$ cat config.mk
export PLATFORM = asap7
export DESIGN_NAME = if_stage_dual_flat
export DESIGN_NICKNAME = d
export VERILOG_FILES = /design/src/rtl/if_stage_dual_if.sv /design/src/rtl/if_stage_dual.sv /design/src/flat_wrapper.sv
export SDC_FILE = /design/constraint.sdc
export NUM_CORES = 1
export LEC_CHECK = 0
export BUFFER_PORTS_ARGS = -buffer_cell BUFx2_ASAP7_75t_R
export CAP_MARGIN = 20
export CORE_MARGIN = 2.5
export CORE_UTILIZATION = 35
export CORNER = TC
export DETAILED_ROUTE_END_ITERATION = 10
export HOLD_SLACK_MARGIN = 12.0
export PLACE_DENSITY = 0.7
export SLEW_MARGIN = 5
export SYNTH_ARGS = -nofsm -noshare
export SYNTH_HDL_FRONTEND = slang
export SYNTH_SLANG_ARGS = --single-unit
export TNS_END_PERCENT = 50
$ cat constraint.sdc
# times in ps, capacitances in fF
create_clock -name clk -period 460 [get_ports clk]
set_input_delay 69 -clock clk [delete_from_list [all_inputs] [get_ports clk]]
set_output_delay 69 -clock clk [all_outputs]
set_load 5 [all_outputs]
$ cat src/rtl/if_stage_dual_if.sv
// if_stage_dual_if: instruction-memory fetch port (PC out, words at PC and PC+1 back)
//   addr   : word address presented to imem (= PC)
//   rdata0 : instruction word at addr
//   rdata1 : instruction word at addr+1, wrapping mod 2^AW
interface if_stage_dual_if #(parameter int AW = 8);
  logic [AW-1:0] addr;
  logic [31:0] rdata0;
  logic [31:0] rdata1;
  modport master(output addr, input rdata0, rdata1);
  modport slave(input addr, output rdata0, rdata1);
endinterface

$ cat src/rtl/if_stage_dual.sv
// if_stage_dual: dual-issue fetch stage with IF/ID register, redirect/flush/stall handling and dual-issue counter
//   clk, btnc_i (async active-low reset), stall_i, flush_i + branch_target_i, jump + jump_dir
//   imem : fetch port, PC out and the two words at PC / PC+1 in
//   IF_ID_type_{i,j,r}, IF_ID_instruction_{i,j,r}, IF_ID_pc_o : registered bundle
//   dual_cnt_o : number of two-instruction bundles loaded
module if_stage_dual #(
  parameter int AW = 8,
  parameter logic [AW-1:0] RESET_PC = '0
) (
  input  logic clk,
  input  logic btnc_i,
  input  logic stall_i,
  input  logic flush_i,
  input  logic [AW-1:0] branch_target_i,
  input  logic jump,
  input  logic [31:0] jump_dir,
  if_stage_dual_if.master imem,
  output logic IF_ID_type_i,
  output logic IF_ID_type_j,
  output logic IF_ID_type_r,
  output logic [31:0] IF_ID_instruction_i,
  output logic [31:0] IF_ID_instruction_j,
  output logic [31:0] IF_ID_instruction_r,
  output logic [AW-1:0] IF_ID_pc_o,
  output logic [31:0] dual_cnt_o
);
  typedef enum logic [1:0] {K_NOP, K_I, K_R, K_J} kind_t;
  function automatic kind_t kind(input logic [31:0] w);
    return w[31:26] == 6'b000010 ? K_J :
           (w[31:26] == 6'b000000 || w[31:26] == 6'b011100) ? (w == 32'd0 ? K_NOP : K_R) :
           (w[31:26] inside {6'b100011, 6'b101011, 6'b000100, 6'b000101}) ? K_I : K_NOP;
  endfunction
  function automatic logic is_br(input logic [31:0] w);
    return w[31:26] inside {6'b000100, 6'b000101};
  endfunction
  // {has_dest, reg}: R writes rd, lw writes rt, everything else writes nothing
  function automatic logic [5:0] dest(input logic [31:0] w);
    return kind(w) == K_R ? {1'b1, w[15:11]} : w[31:26] == 6'b100011 ? {1'b1, w[20:16]} : 6'd0;
  endfunction
  logic [AW-1:0] pc, step;
  logic [31:0] w0, w1, n_wi, n_wj, n_wr;
  kind_t k0, k1;
  logic [5:0] d0, d1;
  logic hazard, dual, solo, iss0, iss1, n_ti, n_tj, n_tr;
  logic unused_jump_hi;
  assign unused_jump_hi = ^jump_dir;
  assign imem.addr = pc;
  always_comb begin
    w0 = imem.rdata0;
    w1 = imem.rdata1;
    k0 = kind(w0);
    k1 = kind(w1);
    d0 = dest(w0);
    d1 = dest(w1);
    hazard = d0[5] && (d0[4:0] == w1[25:21] || d0[4:0] == w1[20:16] || (d1[5] && d1[4:0] == d0[4:0]));
    dual = ((k0 == K_R && k1 == K_I && !is_br(w1)) || (k0 == K_I && !is_br(w0) && k1 == K_R)) && !hazard;
    solo = k0 == K_J || is_br(w0);
    iss0 = k0 != K_NOP;
    iss1 = (k0 == K_NOP && k1 != K_NOP) || dual;
    // single step only when w0 issues alone and w1 is a real instruction still to be fetched
    step = (solo || (iss0 && !dual && k1 != K_NOP)) ? AW'(1) : AW'(2);
    n_ti = (iss0 && k0 == K_I) || (iss1 && k1 == K_I);
    n_tj = (iss0 && k0 == K_J) || (iss1 && k1 == K_J);
    n_tr = (iss0 && k0 == K_R) || (iss1 && k1 == K_R);
    n_wi = (iss0 && k0 == K_I) ? w0 : (iss1 && k1 == K_I) ? w1 : 32'd0;
    n_wj = (iss0 && k0 == K_J) ? w0 : (iss1 && k1 == K_J) ? w1 : 32'd0;
    n_wr = (iss0 && k0 == K_R) ? w0 : (iss1 && k1 == K_R) ? w1 : 32'd0;
  end
  always_ff @(posedge clk or negedge btnc_i) begin
    if (!btnc_i) begin
      pc <= RESET_PC;
      {IF_ID_type_i, IF_ID_type_j, IF_ID_type_r} <= '0;
      {IF_ID_instruction_i, IF_ID_instruction_j, IF_ID_instruction_r} <= '0;
      IF_ID_pc_o <= '0;
      dual_cnt_o <= '0;
    end else if (flush_i || (!stall_i && jump)) begin
      pc <= flush_i ? branch_target_i : jump_dir[AW-1:0];
      {IF_ID_type_i, IF_ID_type_j, IF_ID_type_r} <= '0;
      {IF_ID_instruction_i, IF_ID_instruction_j, IF_ID_instruction_r} <= '0;
      IF_ID_pc_o <= '0;
    end else if (!stall_i) begin
      pc <= pc + step;
      {IF_ID_type_i, IF_ID_type_j, IF_ID_type_r} <= {n_ti, n_tj, n_tr};
      {IF_ID_instruction_i, IF_ID_instruction_j, IF_ID_instruction_r} <= {n_wi, n_wj, n_wr};
      IF_ID_pc_o <= pc;
      dual_cnt_o <= dual_cnt_o + {31'd0, dual};
    end
  end
endmodule

$ cat src/flat_wrapper.sv
// flat-port wrapper written by rule: the top's interface ports become plain ports
module if_stage_dual_flat 
#(
  parameter int AW = 8,
  parameter logic [AW-1:0] RESET_PC = '0
)
  (clk, btnc_i, stall_i, flush_i, branch_target_i, jump, jump_dir, IF_ID_type_i, IF_ID_type_j, IF_ID_type_r, IF_ID_instruction_i, IF_ID_instruction_j, IF_ID_instruction_r, IF_ID_pc_o, dual_cnt_o, imem_addr, imem_rdata0, imem_rdata1);
  if_stage_dual_if #(.AW(AW)) imem_i ();
  input  logic clk;
  input  logic btnc_i;
  input  logic stall_i;
  input  logic flush_i;
  input  logic [AW-1:0] branch_target_i;
  input  logic jump;
  input  logic [31:0] jump_dir;
  output logic IF_ID_type_i;
  output logic IF_ID_type_j;
  output logic IF_ID_type_r;
  output logic [31:0] IF_ID_instruction_i;
  output logic [31:0] IF_ID_instruction_j;
  output logic [31:0] IF_ID_instruction_r;
  output logic [AW-1:0] IF_ID_pc_o;
  output logic [31:0] dual_cnt_o;
  output wire logic [$bits(imem_i.addr)-1:0] imem_addr;
  input wire logic [$bits(imem_i.rdata0)-1:0] imem_rdata0;
  input wire logic [$bits(imem_i.rdata1)-1:0] imem_rdata1;
  assign imem_addr = imem_i.addr;
  assign imem_i.rdata0 = imem_rdata0;
  assign imem_i.rdata1 = imem_rdata1;
  if_stage_dual #(.AW(AW), .RESET_PC(RESET_PC)) u_core (.clk(clk), .btnc_i(btnc_i), .stall_i(stall_i), .flush_i(flush_i), .branch_target_i(branch_target_i), .jump(jump), .jump_dir(jump_dir), .imem(imem_i), .IF_ID_type_i(IF_ID_type_i), .IF_ID_type_j(IF_ID_type_j), .IF_ID_type_r(IF_ID_type_r), .IF_ID_instruction_i(IF_ID_instruction_i), .IF_ID_instruction_j(IF_ID_instruction_j), .IF_ID_instruction_r(IF_ID_instruction_r), .IF_ID_pc_o(IF_ID_pc_o), .dual_cnt_o(dual_cnt_o));
endmodule
# Yosys cells after proc, flatten, opt, wreduce, memory -nomap -nowiden

Cells that the tools add are included.

Bits in registers: 147
Input port bits: 109
Output and inout bits: 147
Logic and storage cells: 117

Add/sub/neg operators: 2
Equal/unequal tests: 22
Muxes and demuxes: 36
Bitwise gates (word level): 2
Reductions and logical operators: 46

Operator list:

| cell                                                                    | number |
|---|---|
| 32-bit 2-to-1 mux                                                       | 12 |
| 32-bit zero test                                                        | 2 |
| 8-bit 2-to-1 mux                                                        | 5 |
| 32-bit by 1-bit adder with 32-bit output                                | 1 |
| 6-bit by 3-bit equality test with 1-bit output, second input constant   | 4 |
| 6-bit equality test, second input constant                              | 4 |
| 6-bit 2-to-1 mux                                                        | 4 |
| 1-bit logical AND                                                       | 17 |
| 5-bit equality test                                                     | 3 |
| 2-bit 2-to-1 mux                                                        | 7 |
| 6-bit by 2-bit equality test with 1-bit output, second input constant   | 2 |
| 6-bit by 5-bit equality test with 1-bit output, second input constant   | 2 |
| 6-bit zero test                                                         | 2 |
| 1-bit logical OR                                                        | 12 |
| 8-bit adder                                                             | 1 |
| 2-bit equality test, second input constant                              | 4 |
| 1-bit 2-to-1 mux                                                        | 8 |
| 2-bit nonzero test                                                      | 4 |
| 4-bit nonzero test                                                      | 2 |
| 1-bit zero test                                                         | 5 |
| 2-bit by 1-bit equality test with 1-bit output, second input constant   | 2 |
| 2-bit zero test                                                         | 1 |
| 2-bit by 1-bit inequality test with 1-bit output, second input constant | 1 |
| 1-bit NOT                                                               | 2 |
| 2-bit AND reduction                                                     | 1 |

# Depth between registers and ports, before layout

Gate-level depths: netlist (run 1).

Depth in word-level cells: 21
Depth in mapped cells: 14
Mapped depth without buffers: 11

# Least setup slack after synthesis (run 1)

Ideal clock, no wire load.

Kind: input to register
Start: input port imem_rdata0[29]
End: register u_core.IF_ID_instruction_i[19]
Setup time: 8.7 ps
Data arrival time: 494.1 ps
Required time: 451.3 ps
Slack: -42.8 ps
Stages: 14
Path buffers: 3
Path through: BUFx3 > OR4x1 > NOR2x2 > AOI221x1 > XOR2x2 > AND5x1 > AOI21x1 > OA31x2 > OAI21x1 > OAI21x1 > BUFx6f > BUFx6f > AO32x1 > AO32x1

Cells in the longest elaborated chain, start to end: 19
Elaborated cells between the ends (all ways): 44
Classes of those cells: 11 x eq/ne; 10 x mux; 23 x reduce/logical

RTL lines:

| element                                           | line                                     | source |
|---|---|---|
| start: declaration                                | flat_wrapper.sv:25                       | `input wire logic [$bits(imem_i.rdata0)-1:0] imem_rdata0;` |
| 6-bit equality test, or another cell as far along | if_stage_dual.sv:31, if_stage_dual.sv:38 |  |
| 4-bit nonzero test                                | if_stage_dual.sv:31                      | `(w[31:26] inside {6'b100011, 6'b101011, 6'b000100, 6'b000101}) ? K_I : K_NOP;` |
| 1-bit 2-to-1 mux                                  | if_stage_dual.sv:31                      |  |
| 2-bit 2-to-1 mux                                  | if_stage_dual.sv:30                      | `(w[31:26] == 6'b000000 \|\| w[31:26] == 6'b011100) ? (w == 32'd0 ? K_NOP : K_R) :` |
| 2-bit 2-to-1 mux                                  | if_stage_dual.sv:29                      | `return w[31:26] == 6'b000010 ? K_J :` |
| 2-bit equality test                               | if_stage_dual.sv:38, if_stage_dual.sv:56 |  |
| 6-bit 2-to-1 mux                                  | if_stage_dual.sv:38                      | `return kind(w) == K_R ? {1'b1, w[15:11]} : w[31:26] == 6'b100011 ? {1'b1, w[20:16]} : 6'd0;` |
| 5-bit equality test                               | if_stage_dual.sv:55                      | `hazard = d0[5] && (d0[4:0] == w1[25:21] \|\| d0[4:0] == w1[20:16] \|\| (d1[5] && d1[4:0] == d0[4:0]));` |
| [... 3 more ...]                                  | n/a                                      |  |
| 1-bit zero test                                   | if_stage_dual.sv:56                      | `dual = ((k0 == K_R && k1 == K_I && !is_br(w1)) \|\| (k0 == K_I && !is_br(w0) && k1 == K_R)) && !hazard;` |
| 1-bit logical AND                                 | if_stage_dual.sv:56                      |  |
| 1-bit logical OR                                  | if_stage_dual.sv:59                      | `iss1 = (k0 == K_NOP && k1 != K_NOP) \|\| dual;` |
| 1-bit logical AND                                 | if_stage_dual.sv:65                      | `n_wi = (iss0 && k0 == K_I) ? w0 : (iss1 && k1 == K_I) ? w1 : 32'd0;` |
| 32-bit 2-to-1 mux                                 | if_stage_dual.sv:65                      |  |
| 32-bit 2-to-1 mux (*)                             | if_stage_dual.sv:65                      |  |
| 32-bit 2-to-1 mux (*)                             | if_stage_dual.sv:81                      | `end else if (!stall_i) begin` |
| 32-bit 2-to-1 mux (*)                             | if_stage_dual.sv:76                      | `end else if (flush_i \|\| (!stall_i && jump)) begin` |
| end signal: assignment                            | if_stage_dual.sv:84                      | `{IF_ID_instruction_i, IF_ID_instruction_j, IF_ID_instruction_r} <= {n_wi, n_wj, n_wr};` |
| end: declaration                                  | if_stage_dual.sv:21                      | `output logic [31:0] IF_ID_instruction_i,` |

Every way passes the cells marked *; elsewhere a longest branch is shown, timed or not. The select of a mux whose other input is x is not followed.
A chain may end at the register's enable or synchronous reset.

# Worst setup path after layout (run 1)

Start: input port imem_rdata1[18]
End: register u_core.IF_ID_instruction_j[2]

Cells in the longest elaborated chain, start to end: 18
Elaborated cells between the ends (all ways): 29
Classes of those cells: 5 x eq/ne; 9 x mux; 15 x reduce/logical

RTL lines:

| element                             | line                                     | source |
|---|---|---|
| start: declaration                  | flat_wrapper.sv:26                       | `input wire logic [$bits(imem_i.rdata1)-1:0] imem_rdata1;` |
| 32-bit zero test                    | if_stage_dual.sv:30                      |  |
| 2-bit 2-to-1 mux (2 in series)      | if_stage_dual.sv:30                      |  |
| 2-bit 2-to-1 mux                    | if_stage_dual.sv:29                      |  |
| 2-bit equality test                 | if_stage_dual.sv:38, if_stage_dual.sv:56 |  |
| 6-bit 2-to-1 mux                    | if_stage_dual.sv:38                      |  |
| 5-bit equality test                 | if_stage_dual.sv:55                      |  |
| 1-bit logical AND                   | if_stage_dual.sv:55                      |  |
| 1-bit logical OR                    | if_stage_dual.sv:55                      |  |
| 1-bit logical AND                   | if_stage_dual.sv:55                      |  |
| 1-bit zero test                     | if_stage_dual.sv:56                      |  |
| 1-bit logical AND                   | if_stage_dual.sv:56                      |  |
| 1-bit logical OR                    | if_stage_dual.sv:59                      |  |
| 1-bit logical AND (*)               | if_stage_dual.sv:66                      | `n_wj = (iss0 && k0 == K_J) ? w0 : (iss1 && k1 == K_J) ? w1 : 32'd0;` |
| 32-bit 2-to-1 mux (*) (2 in series) | if_stage_dual.sv:66                      |  |
| 32-bit 2-to-1 mux (*)               | if_stage_dual.sv:81                      |  |
| 32-bit 2-to-1 mux (*)               | if_stage_dual.sv:76                      |  |
| end signal: assignment              | if_stage_dual.sv:84                      |  |
| end: declaration                    | if_stage_dual.sv:22                      | `output logic [31:0] IF_ID_instruction_j,` |

Marks and branches as above.

==> qor.csv, run 1 <==
metric,value,unit
cp.arrival,507,ps
portBuffers,222,
die_area,528.7,µm²
yosys_warnings,1,
die_w,22.99,µm
clock.fmax,2306,MHz
crit_chain,"BUFx2, OR4x1, OR5x1, OR4x1, OA21x2, AO32x1, AO221x1, OA31x2, OAI21x1, OAI21x1, BUFx3, AO32x1, AO32x1",
setup_tns,0,ps
layout.filler_cells,1625,
post-cts-setup-buffers,0,
first_pass_iters,4,
finalCoreUtilization,47.35,%
grt_usage,8.805,%
layout.nets,1328,
drive_gt1_share,36.26,%
synth_top_area_share,44.83,%
initial_core_util,36.01,%
synthesis.area,113.3,µm²
insertion_delay,86,ps
wire_per_inst,2.940,µm
ys_types,37,
rows,65,
clock-sinks,134,
crit_slowest_cell,OR5x1,
die_h,22.99,µm
grt.overflow.total,0,
cp-end-kind,flip-flop,
tightest_slew,286.1,ps
synth_cells,806,
grt_max_degree,102,
pin_count,256,
ys_seq_area_share,44.83,%
syn_area_per_cell,0.1406,µm²
htreeDepth,4,
hold_buffers,0,
ctsResizeCount,0,
hold_viol,0,
path_clk_slew,14,ps
synthTopCellsByArea,"DFFASRHQNx1, AO32x1, INVx1",
clock-root-buffer,BUFx4,
dr_total_vias,10609,
cts_tree,built,
p_per_area,4632,mW/mm²
path_delay_family,compound AO/OA/AOI/OAI gates,
slowest_delay,42,ps
seq_area,50.80,µm²
maxCapViolCount,0,
p_total,690.2,µW
period_minus_slack,433.6,ps
pre_cts_slack,-47.38,ps
irDropWorstVdd,2.411,mV
path_max_fanout,17,
gp_congestion,0.5766,
cts_buffers,17,
drc,0,
core_area,314.6,µm²
status,"complete, no violations",
criticalPathCategory,input pin to flip-flop,
crit_top_cell,AO32x1,
start_kind,input pin,
grt_pass1_vias,9335,
clockBufferDepth,2,
multi_input_area,49.56,µm²
ant_nets,0,
ys_seq_elements,134,
syn2layout_area_growth,31.48,%
hold_ws,21.54,ps
post-synth-top-area-cell,DFFASRHQNx1,
hold_class,input pin to async pin,
setup_viol,0,
wl,3.999,mm
cp_num_buf_inv,2,
diodes,0,
drt_iter0_drc,334,
crit_required,533,ps
grt_pass1_wl,5.763,mm
rsz0062_at_grt,false,
dpl.hpwl,3.011,mm
viasPerCell,7.801,
final_max_slew_viol_count,0,
fin_crit_sh,94.25,%
finalWorstSetupSlack,26.43,ps
relSlewSlack,10.58,%
p_leak,120.9,nW
fin_skew,5.561,ps
==> cell usage after synthesis, drive strengths merged <==
master / count
AO32: 180
INV: 158
DFFASRHQN: 134
BUF: 79
XNOR2: 32
OR4: 27
OR3: 25
NOR2: 20
AND2: 15
AO21: 15
AND3: 14
OA21: 14
AO221: 11
OAI21: 11
NAND2: 10
OR5: 10
OR2: 9
AND4: 7
AND5: 7
OA211: 7
AOI21: 5
AOI221: 3
AOI211: 2
NAND3: 2
NOR3: 2
XOR2: 2
AOI22: 1
OA22: 1
OA31: 1
TIEHI: 1
TIELO: 1
==> worst register-to-register path: cells and delay by family (launching register included) <==
family,cells,stage delay [ps]
xor+xnor,1,27
simple gates,7,299
buf+inv,1,15
flops,1,65
==> metrics by stage <==
| stage | cell area (µm²) | instances |
|---|---|---|
| after floorplan | 120.5 | 947 |
| after global placement | 143.5 | 1328 |
| final | 149.0 | 1360 |
| after global routing | 149.0 | 1360 |
| after CTS | 148.5 | 1358 |
| after detailed placement | 143.5 | 1328 |
==> registers in the layout (all words and copies together), names as in the netlist <==
| register | count |
|---|---|
| u_core.IF_ID_pc_o | 8 |
| u_core.IF_ID_type_i | 1 |
| u_core.IF_ID_instruction_r | 27 |
| u_core.IF_ID_type_r | 1 |
| u_core.imem.addr | 8 |
| u_core.IF_ID_instruction_i | 30 |
| u_core.dual_cnt_o | 32 |
| u_core.IF_ID_instruction_j | 27 |
==> path summary, 6_finish.rpt <==
| check | from | endpoint | slack (ps) | depth (start not counted) |
|---|---|---|---|---|
| max | imem_rdata1[18] | u_core.IF_ID_instruction_j[2]$_DFFE_PN0P_ | 26 | 13 |
| min reg2reg | u_core.dual_cnt_o[6]$_DFFE_PN0P_ | u_core.dual_cnt_o[6]$_DFFE_PN0P_ | 62 | 1 |
| min in group clk | branch_target_i[4] | u_core.imem.addr[4]$_DFFE_PN0P_ | 22 | 3 |
| min | btnc_i | u_core.imem.addr[6]$_DFFE_PN0P_ | 22 | 2 |
| max reg2reg | u_core.dual_cnt_o[10]$_DFFE_PN0P_ | u_core.dual_cnt_o[25]$_DFFE_PN0P_ | 35 | 9 |
| max in group asynchronous | btnc_i | u_core.IF_ID_pc_o[6]$_DFFE_PN0P_ | 310 | 3 |
==> per-layer routing <==
metal  up-vias  share of wire [%]  wire [µm]  GRT usage [%]
M2        5693                 31       1248          17.82
M1        3679                  -          -              -
M6           0                  0          0              0
M5           0                6.9        276          3.990
M7           -                  0          0              0
M3        1038                 47       1870          17.22
M4         199                 15        602          4.121
==> placed cells by master (no fill, tap or decap), drive strengths merged, types with 11 or more instances in the layout <==
master,n
AND3,14
DFFASRHQN,134
INV,164
OA21,14
AO221,11
OR3,25
XNOR2,32
AO21,15
TIEHI,134
OR4,27
BUF,356
AND2,15
OAI21,11
NOR2,20
AO32,180
==> layout make-up <==
type                            count  area share [%]
Clock buffer                       24           3.053
Clock inverter                      6          0.3229
Inverter                          158           4.648
Multi-Input combinational cell    433           33.26
Sequential cell                   134           34.09
Tap cell                          130           2.544
Tie cell                          143           4.198
Timing Repair Buffer              332           17.88
==> cell families (layout without fill, tap and decap cells) <==
family                    Yosys count  in the layout  share of synthesized area, %
AOI/OAI and AO/OA                 251            251                         26.03
xor gates and xnor gates           34             34                         4.851
buffers and inverters             237            520                         11.54
DFF                               134            134                         44.83
other                               2            143                       0.07720
and+or+nand+nor                   148            148                         12.67
==> where the power goes <==
| part | switching [mW] | internal [mW] |
|---|---|---|
| registers | 0.00240 | 0.210 |
| clock network | 0.141 | 0.206 |
| logic | 0.0815 | 0.0488 |
| total | 0.225 | 0.465 |
Power figures use the tool's default switching activity.
==> run 2, diff against run 1 <==
--- a/config.mk
+++ b/config.mk
@@ -5,14 +5,14 @@
 export SDC_FILE = /design/constraint.sdc
 export NUM_CORES = 1
 export LEC_CHECK = 0
-export BUFFER_PORTS_ARGS = -buffer_cell BUFx2_ASAP7_75t_R
 export CAP_MARGIN = 20
 export CORE_MARGIN = 2.5
 export CORE_UTILIZATION = 35
 export CORNER = TC
 export DETAILED_ROUTE_END_ITERATION = 10
+export DONT_BUFFER_PORTS = 1
 export HOLD_SLACK_MARGIN = 12.0
-export PLACE_DENSITY = 0.7
+export PLACE_DENSITY = 0.62
 export SLEW_MARGIN = 5
 export SYNTH_ARGS = -nofsm -noshare
 export SYNTH_HDL_FRONTEND = slang
==> run 2 against run 1 <==
  * Final cell count decreased by 13%
  * Clock skew up 0.082 ps
  * Non-clock buffer count shrank 178
  * Largest power group unchanged
  * Maximum frequency grew 2.0%
  * Worst hold slack lost 4.0 ps
  * Sequential share of layout area is 3.3 points higher
  * Via count fell by 6.0%
==> qor.csv, run 2 (synthesized netlist as in run 1, its figures left out) <==
metric,value,unit,change
status,"complete, no violations",,
reg2regPathDepth,9,,unchanged
fin_area,135.8,µm²,-8.8%
hold_ws,17.56,ps,-3.972 ps
drt_iter0_drc,340,,+1.8%
fin_crit_sh,92.40,%,-1.9 points
syn2layout_area_growth,19.87,%,
criticalPathCategory,flip-flop to flip-flop,,
wire_per_inst,3.419,µm,+16%
r2r_end,u_core.dual_cnt_o[25]$_DFFE_PN0P_,,
relSlewSlack,23.58,%,+13 points
mostFrequentLayoutCells,"AO32x1, INVx1, DFFASRHQNx1, TIEHIx1, BUFx2",,
clock.fmax,2353,MHz,+2.0%
die_w,22.99,µm,unchanged
post-place-cells,1051,,-21%
path_clk_slew,14,ps,about the same
final_max_slew_viol_count,0,,unchanged
clockBufferDepth,2,,unchanged
clock-sinks,134,,unchanged
grt.overflow.total,0,,unchanged
pin_count,256,,unchanged
seq_area,50.80,µm²,unchanged
cts_buffers,17,,unchanged
grt_pass1_wl,5.688,mm,-1.3%
diodes,0,,unchanged
m4_length,656,µm,+9.0%
hold_viol,0,,unchanged
cp-end-kind,flip-flop,,
grt_max_degree,135,,+32%
clock-root-buffer,BUFx4,,
dpl.hpwl,2.752,mm,-8.6%
fin_skew,5.644,ps,+0.08247 ps
portBuffers,0,,-100%
cts_tree,built,,
ant_nets,0,,unchanged
layout.filler_cells,1581,,-2.7%
cp.arrival,492,ps,-15 ps
p_per_area,4928,mW/mm²,+6.4%
route.m3.wl,1.872,mm,+0.11%
layout_commonest_cell,AO32x1,,
layout.nets,1150,,-13%
min_to,u_core.imem.addr[0]$_DFFE_PN0P_,,
multi_input_area,49.56,µm²,unchanged
htreeDepth,4,,unchanged
core_area,314.6,µm²,unchanged
die_h,22.99,µm,unchanged
first_pass_iters,4,,unchanged
insertion_delay,87,ps,about the same
tightest_slew,244.6,ps,-41.58 ps
irDropWorstVdd,2.312,mV,-4.1%
stdcell_count,1183,,-13%
p_leak,101.3,nW,-16%
grt_pass1_vias,8543,,-8.5%
holdPathStages,2,,
crit_required,527,ps,-6 ps
dr_total_vias,9972,,-6.0%
start_kind,flip-flop,,
setup_viol,0,,unchanged
gp_congestion,0.5885,,+2.1%
reg2reg_setup_slack,35,ps,about the same
grt_usage,8.880,%,+0.074 points
path_max_fanout,8,,-9
wl,4.045,mm,+1.2%
maxCapViolCount,0,,unchanged
min-delay-start,branch_target_i[0],,
rsz0062_at_grt,false,,
r2r-start,u_core.dual_cnt_o[10]$_DFFE_PN0P_,,
rows,65,,unchanged
drc,0,,unchanged
viasPerCell,8.429,,+8.1%
die_area,528.7,µm²,unchanged
regMostFlops,u_core.dual_cnt_o,,
hold_class,input pin to flip-flop,,
period_minus_slack,425.1,ps,-8.517 ps
drt-m2-wl,1.268,mm,+1.6%
post_dp_cell_area,122.4,µm²,-15%
initial_core_util,36.01,%,unchanged
largest_register_ff_count,32,,unchanged
drive_gt1_share,25.55,%,-11 points
[run 2: changes by cell type in the layout (fill, tap and decap cells not counted)]
cell / delta
INVx3: +1
BUFx10: -1
BUFx6f: -1
BUFx3: -54
BUFx4: -1
BUFx2: -125
BUFx24: +1
INVx4: -1
BUFx8: +4
[run 2: how the worst max path moves through the flow]
stage,cells after the start,from,endpoint
detailed placement,12,imem_rdata1[18],u_core.dual_cnt_o[23]$_DFFE_PN0P_
CTS,9,u_core.dual_cnt_o[10]$_DFFE_PN0P_,u_core.dual_cnt_o[25]$_DFFE_PN0P_
global placement,13,imem_rdata1[18],u_core.dual_cnt_o[4]$_DFFE_PN0P_
floorplan,12,imem_rdata1[17],u_core.dual_cnt_o[23]$_DFFE_PN0P_
global route,9,u_core.dual_cnt_o[10]$_DFFE_PN0P_,u_core.dual_cnt_o[25]$_DFFE_PN0P_
finish,9,u_core.dual_cnt_o[10]$_DFFE_PN0P_,u_core.dual_cnt_o[25]$_DFFE_PN0P_
[run 2: worst max-delay path, cell delays in order, from the launching register on]
cell and delay, ps:
DFFASRHQNx1 65, OR4x1 50, OR3x1 40, OR3x1 38
OR2x2 31, OR3x1 40, OR3x1 52, INVx1 15
AND5x1 47, XNOR2x2 27
[run 2: area by class of cell]
class | instances | share of cell area, %
clock buffer | 25 | 3.456
multi-input combinational | 433 | 36.49
clock inverter | 6 | 0.3435
tap | 130 | 2.791
sequential | 134 | 37.40
timing repair buffer | 154 | 9.822
tie | 143 | 4.605
inverter | 158 | 5.099
[run 2: layer usage]
metal | part of all wire [%] | track usage [%]
M6 | 0.025 | 0
M7 | 0 | 0
M2 | 31 | 17.88
M3 | 46 | 17.09
M5 | 6.1 | 3.428
M4 | 16 | 5.189
[run 2: power breakdown]
part           internal [mW]  switching (mW)  leakage (nW)
sequential             0.210         0.00235          20.1
combinational         0.0368          0.0685          73.9
clock                  0.211           0.140          7.35
[run 2: timing repair]
action / CTS / global route
setup buffers: 0 / 0
hold buffers: 97 / 2
endpoints found under the hold margin: 230 / 3
[run 2: per-stage QoR]
stage | power, mW | setup TNS (ps) | utilization [%] | worst slack [ps]
finish | 0.6694 | 0 | 43.17 | 34.95
global route | 0.6915 | 0 | 43.17 | 22.15
CTS | 0.6701 | 0 | 42.85 | 36.61
detailed placement | 0.2934 | -1400 | 38.89 | -25.44
global placement | 0.2930 | -1208 | 38.89 | -22.82
floorplan | 0.2938 | -1288 | - | -26.01
==> run 3, diff against run 2 <==
--- a/config.mk
+++ b/config.mk
@@ -5,6 +5,7 @@
 export SDC_FILE = /design/constraint.sdc
 export NUM_CORES = 1
 export LEC_CHECK = 0
+export ABC_AREA = 1
 export CAP_MARGIN = 20
 export CORE_MARGIN = 2.5
 export CORE_UTILIZATION = 35
==> run 3 against run 2 <==
  * Highest routed layer is now M5
  * Non-clock buffer count down 17
  * Global-route usage down 0.065 points
  * Synthesized cell count up 16%
  * Area after synthesis up 9.8%
  * Clock skew down 0.40 ps
  * Total power up 2.0%
  * Largest cell class is now multi-input gates
  * Flip-flop and latch count unchanged
  * Core utilization down 1.3 points
  * Clock power down 3%
  * Final cell count up 11%
  * Critical path depth up 9
==> qor.csv, run 3 <==
metric,value,unit,change
clock.fmax,2241,MHz,-4.7%
synth_top_area_share,40.82,%,-4.0 points
clock-root-buffer,BUFx4,,
core_area,350.1,µm²,+11%
wl,4.305,mm,+6.4%
mostFrequentLayoutCells,"INVx1, AO32x1, DFFASRHQNx1, TIEHIx1, BUFx2",,
path_max_fanout,71,,+63
die_w,23.86,µm,+3.8%
setup_tns,0,ps,unchanged
drt_iter0_drc,422,,+24%
synth_compound_area_share,22.18,%,-3.9 points
layout.nets,1270,,+10%
yosys_warnings,1,,unchanged
rsz0062_at_grt,false,,
grt_max_degree,135,,unchanged
yosys.cell_count.top_type,INVx1,,
pre_cts_slack,-33.84,ps,-8.391 ps
p_total,683.1,µW,+2.0%
first_pass_iters,4,,unchanged
synthXorXnorAreaFrac,5.483,%,+0.63 points
portBuffers,0,,unchanged
hold_viol,0,,unchanged
synth_comb_area_leader,compound AO/OA/AOI/OAI gates,,
async_flop_share,100.0,%,unchanged
ys_seq_area_share,40.82,%,-4.0 points
viasPerCell,7.915,,-6.1%
ys_types,39,,+5.4%
post-synth-top-area-cell,DFFASRHQNx1,,
yosys_most_used_dff,DFFASRHQNx1,,
dr_total_vias,10377,,+4.1%
drc,0,,unchanged
rows,69,,+6.2%
cp.arrival,507,ps,+15 ps
syn_area_per_cell,0.1337,µm²,-4.9%
fin_skew,5.239,ps,-0.4047 ps
synthTopCellsByArea,"DFFASRHQNx1, AO32x1, INVx1",,
clock-sinks,134,,unchanged
crit_required,520,ps,-7 ps
tightest_slew,251.3,ps,+6.766 ps
finalCoreUtilization,41.89,%,-1.3 points
layout_commonest_cell,INVx1,,
largest_register_ff_count,32,,unchanged
setup_viol,0,,unchanged
synthSimpleGateAreaFrac,20.40,%,+7.7 points
status,"complete, no violations",,
fin_crit_sh,96.99,%,+4.6 points
ys_seq_elements,134,,unchanged
insertion_delay,87,ps,about the same
maxCapViolCount,0,,unchanged
clockBufferDepth,2,,unchanged
grt_usage,8.815,%,-0.065 points
grt.overflow.total,0,,unchanged
relSlewSlack,21.46,%,-2.1 points
ant_nets,0,,unchanged
drive_gt1_share,24.47,%,-1.1 points
period_minus_slack,446.2,ps,+21.10 ps
diodes,0,,unchanged
die_area,569.1,µm²,+7.6%
die_h,23.86,µm,+3.8%
cts_buffers,17,,unchanged
path_clk_slew,16,ps,+2 ps
synthesis.area,124.5,µm²,+9.8%
initial_core_util,35.55,%,-0.47 points
grt_pass1_vias,8948,,+4.7%
irDropWorstVdd,1.979,mV,-14%
synth_cells,931,,+16%
criticalPathCategory,input pin to flip-flop,,
p_leak,108.6,nW,+7.2%
cts_tree,built,,
grt_pass1_wl,5.973,mm,+5.0%
start_kind,input pin,,
gp_congestion,0.5848,,-0.63%
cp-end-kind,flip-flop,,
pin_count,256,,unchanged
wire_per_inst,3.284,µm,-4.0%
syn2layout_area_growth,17.84,%,
final_max_slew_viol_count,0,,unchanged
synthAdderAreaFrac,0,%,unchanged
synthTopCellsByCount,"INVx1, AO32x1, DFFASRHQNx1",,
hold_class,input pin to flip-flop,,
regMostFlops,u_core.dual_cnt_o,,
htreeDepth,4,,unchanged
p_per_area,4657,mW/mm²,-5.5%
dpl.hpwl,2.986,mm,+8.5%
post-cts-setup-buffers,0,,unchanged
finalWorstSetupSlack,13.85,ps,-21.10 ps
==> run 3: layout make-up <==
cell class              instances  area (µm²)
inverters                     201       8.923
tie cells                     143       6.255
multi-input cells             527       60.27
clock inverters                 6      0.4957
repair buffers                137       11.47
clock buffers                  25       4.418
well taps                     138       4.024
flip-flops and latches        134       50.80
fillers                      1719       203.4
==> run 3: critical path, cell delays in order <==
cell	delay, ps
BUFx2	17
NOR2x1	15
NAND2x1	12
AOI21x1	18
OAI21x1	33
OAI21x1	35
INVx1	17
OAI21x1	15
NOR2x1	20
NAND3x2	22
INVx2	9
OAI21x1	30
NAND2x2	20
NAND2x2	24
BUFx24	33
AO32x1	39
BUFx2	20
AO32x1	23
==> run 3: cells by family after synthesis <==
logic type                count (synthesis)
AOI/OAI and AO/OA                       240
buffers and inverters                   268
xor gates and xnor gates                 42
other                                     2
DFF                                     134
and+or+nand+nor                         245
==> run 3: what timing repair did <==
item	CTS	global route
setup endpoints to repair	0	0
endpoints found under the hold margin	226	21
hold buffers	90	4
==> run 3: metal layers <==
| layer | GRT usage [%] | up-vias | wire [µm] | part of all wire (%) |
|---|---|---|---|---|
| M5 | 3.470 | 0 | 309 | 7.2 |
| M7 | 0 | - | 0 | 0 |
| M4 | 5.689 | 218 | 734 | 17 |
| M1 | - | 3512 | - | - |
| M3 | 16.95 | 1061 | 1957 | 45 |
| M6 | 0 | 0 | 0 | 0 |
| M2 | 17.29 | 5586 | 1303 | 30 |
==> run 3: path summary, 6_finish.rpt <==
check / from / endpoint / slack [ps] / cells past startpoint
max: imem_rdata0[31] / u_core.IF_ID_instruction_i[9]$_DFFE_PN0P_ / 14 / 18
min: imem_rdata1[8] / u_core.IF_ID_instruction_j[8]$_DFFE_PN0P_ / 18 / 3
max reg2reg: u_core.dual_cnt_o[11]$_DFFE_PN0P_ / u_core.dual_cnt_o[29]$_DFFE_PN0P_ / 96 / 7
min reg2reg: u_core.IF_ID_instruction_j[17]$_DFFE_PN0P_ / u_core.IF_ID_instruction_j[17]$_DFFE_PN0P_ / 58 / 1
max in group asynchronous: btnc_i / u_core.imem.addr[5]$_DFFE_PN0P_ / 316 / 4
min in group asynchronous: btnc_i / u_core.IF_ID_instruction_r[13]$_DFFE_PN0P_ / 19 / 3
==> run 3: metrics by stage <==
| stage | cell area, µm² | hold WS [ps] | instances |
|---|---|---|---|
| after floorplan | 131.1 | 47.84 | 1072 |
| after global placement | 134.4 | 57.35 | 1185 |
| after detailed placement | 134.4 | 56.78 | 1185 |
| after CTS | 145.9 | 12.40 | 1306 |
| after global routing | 146.7 | 12.28 | 1311 |
| final | 146.7 | 18.16 | 1311 |
==> run 3: power breakdown <==
group | total, mW | internal (mW) | switching, mW
registers | 0.220 | 0.215 | 0.00563
logic | 0.121 | 0.0399 | 0.0809
clock network | 0.342 | 0.198 | 0.144
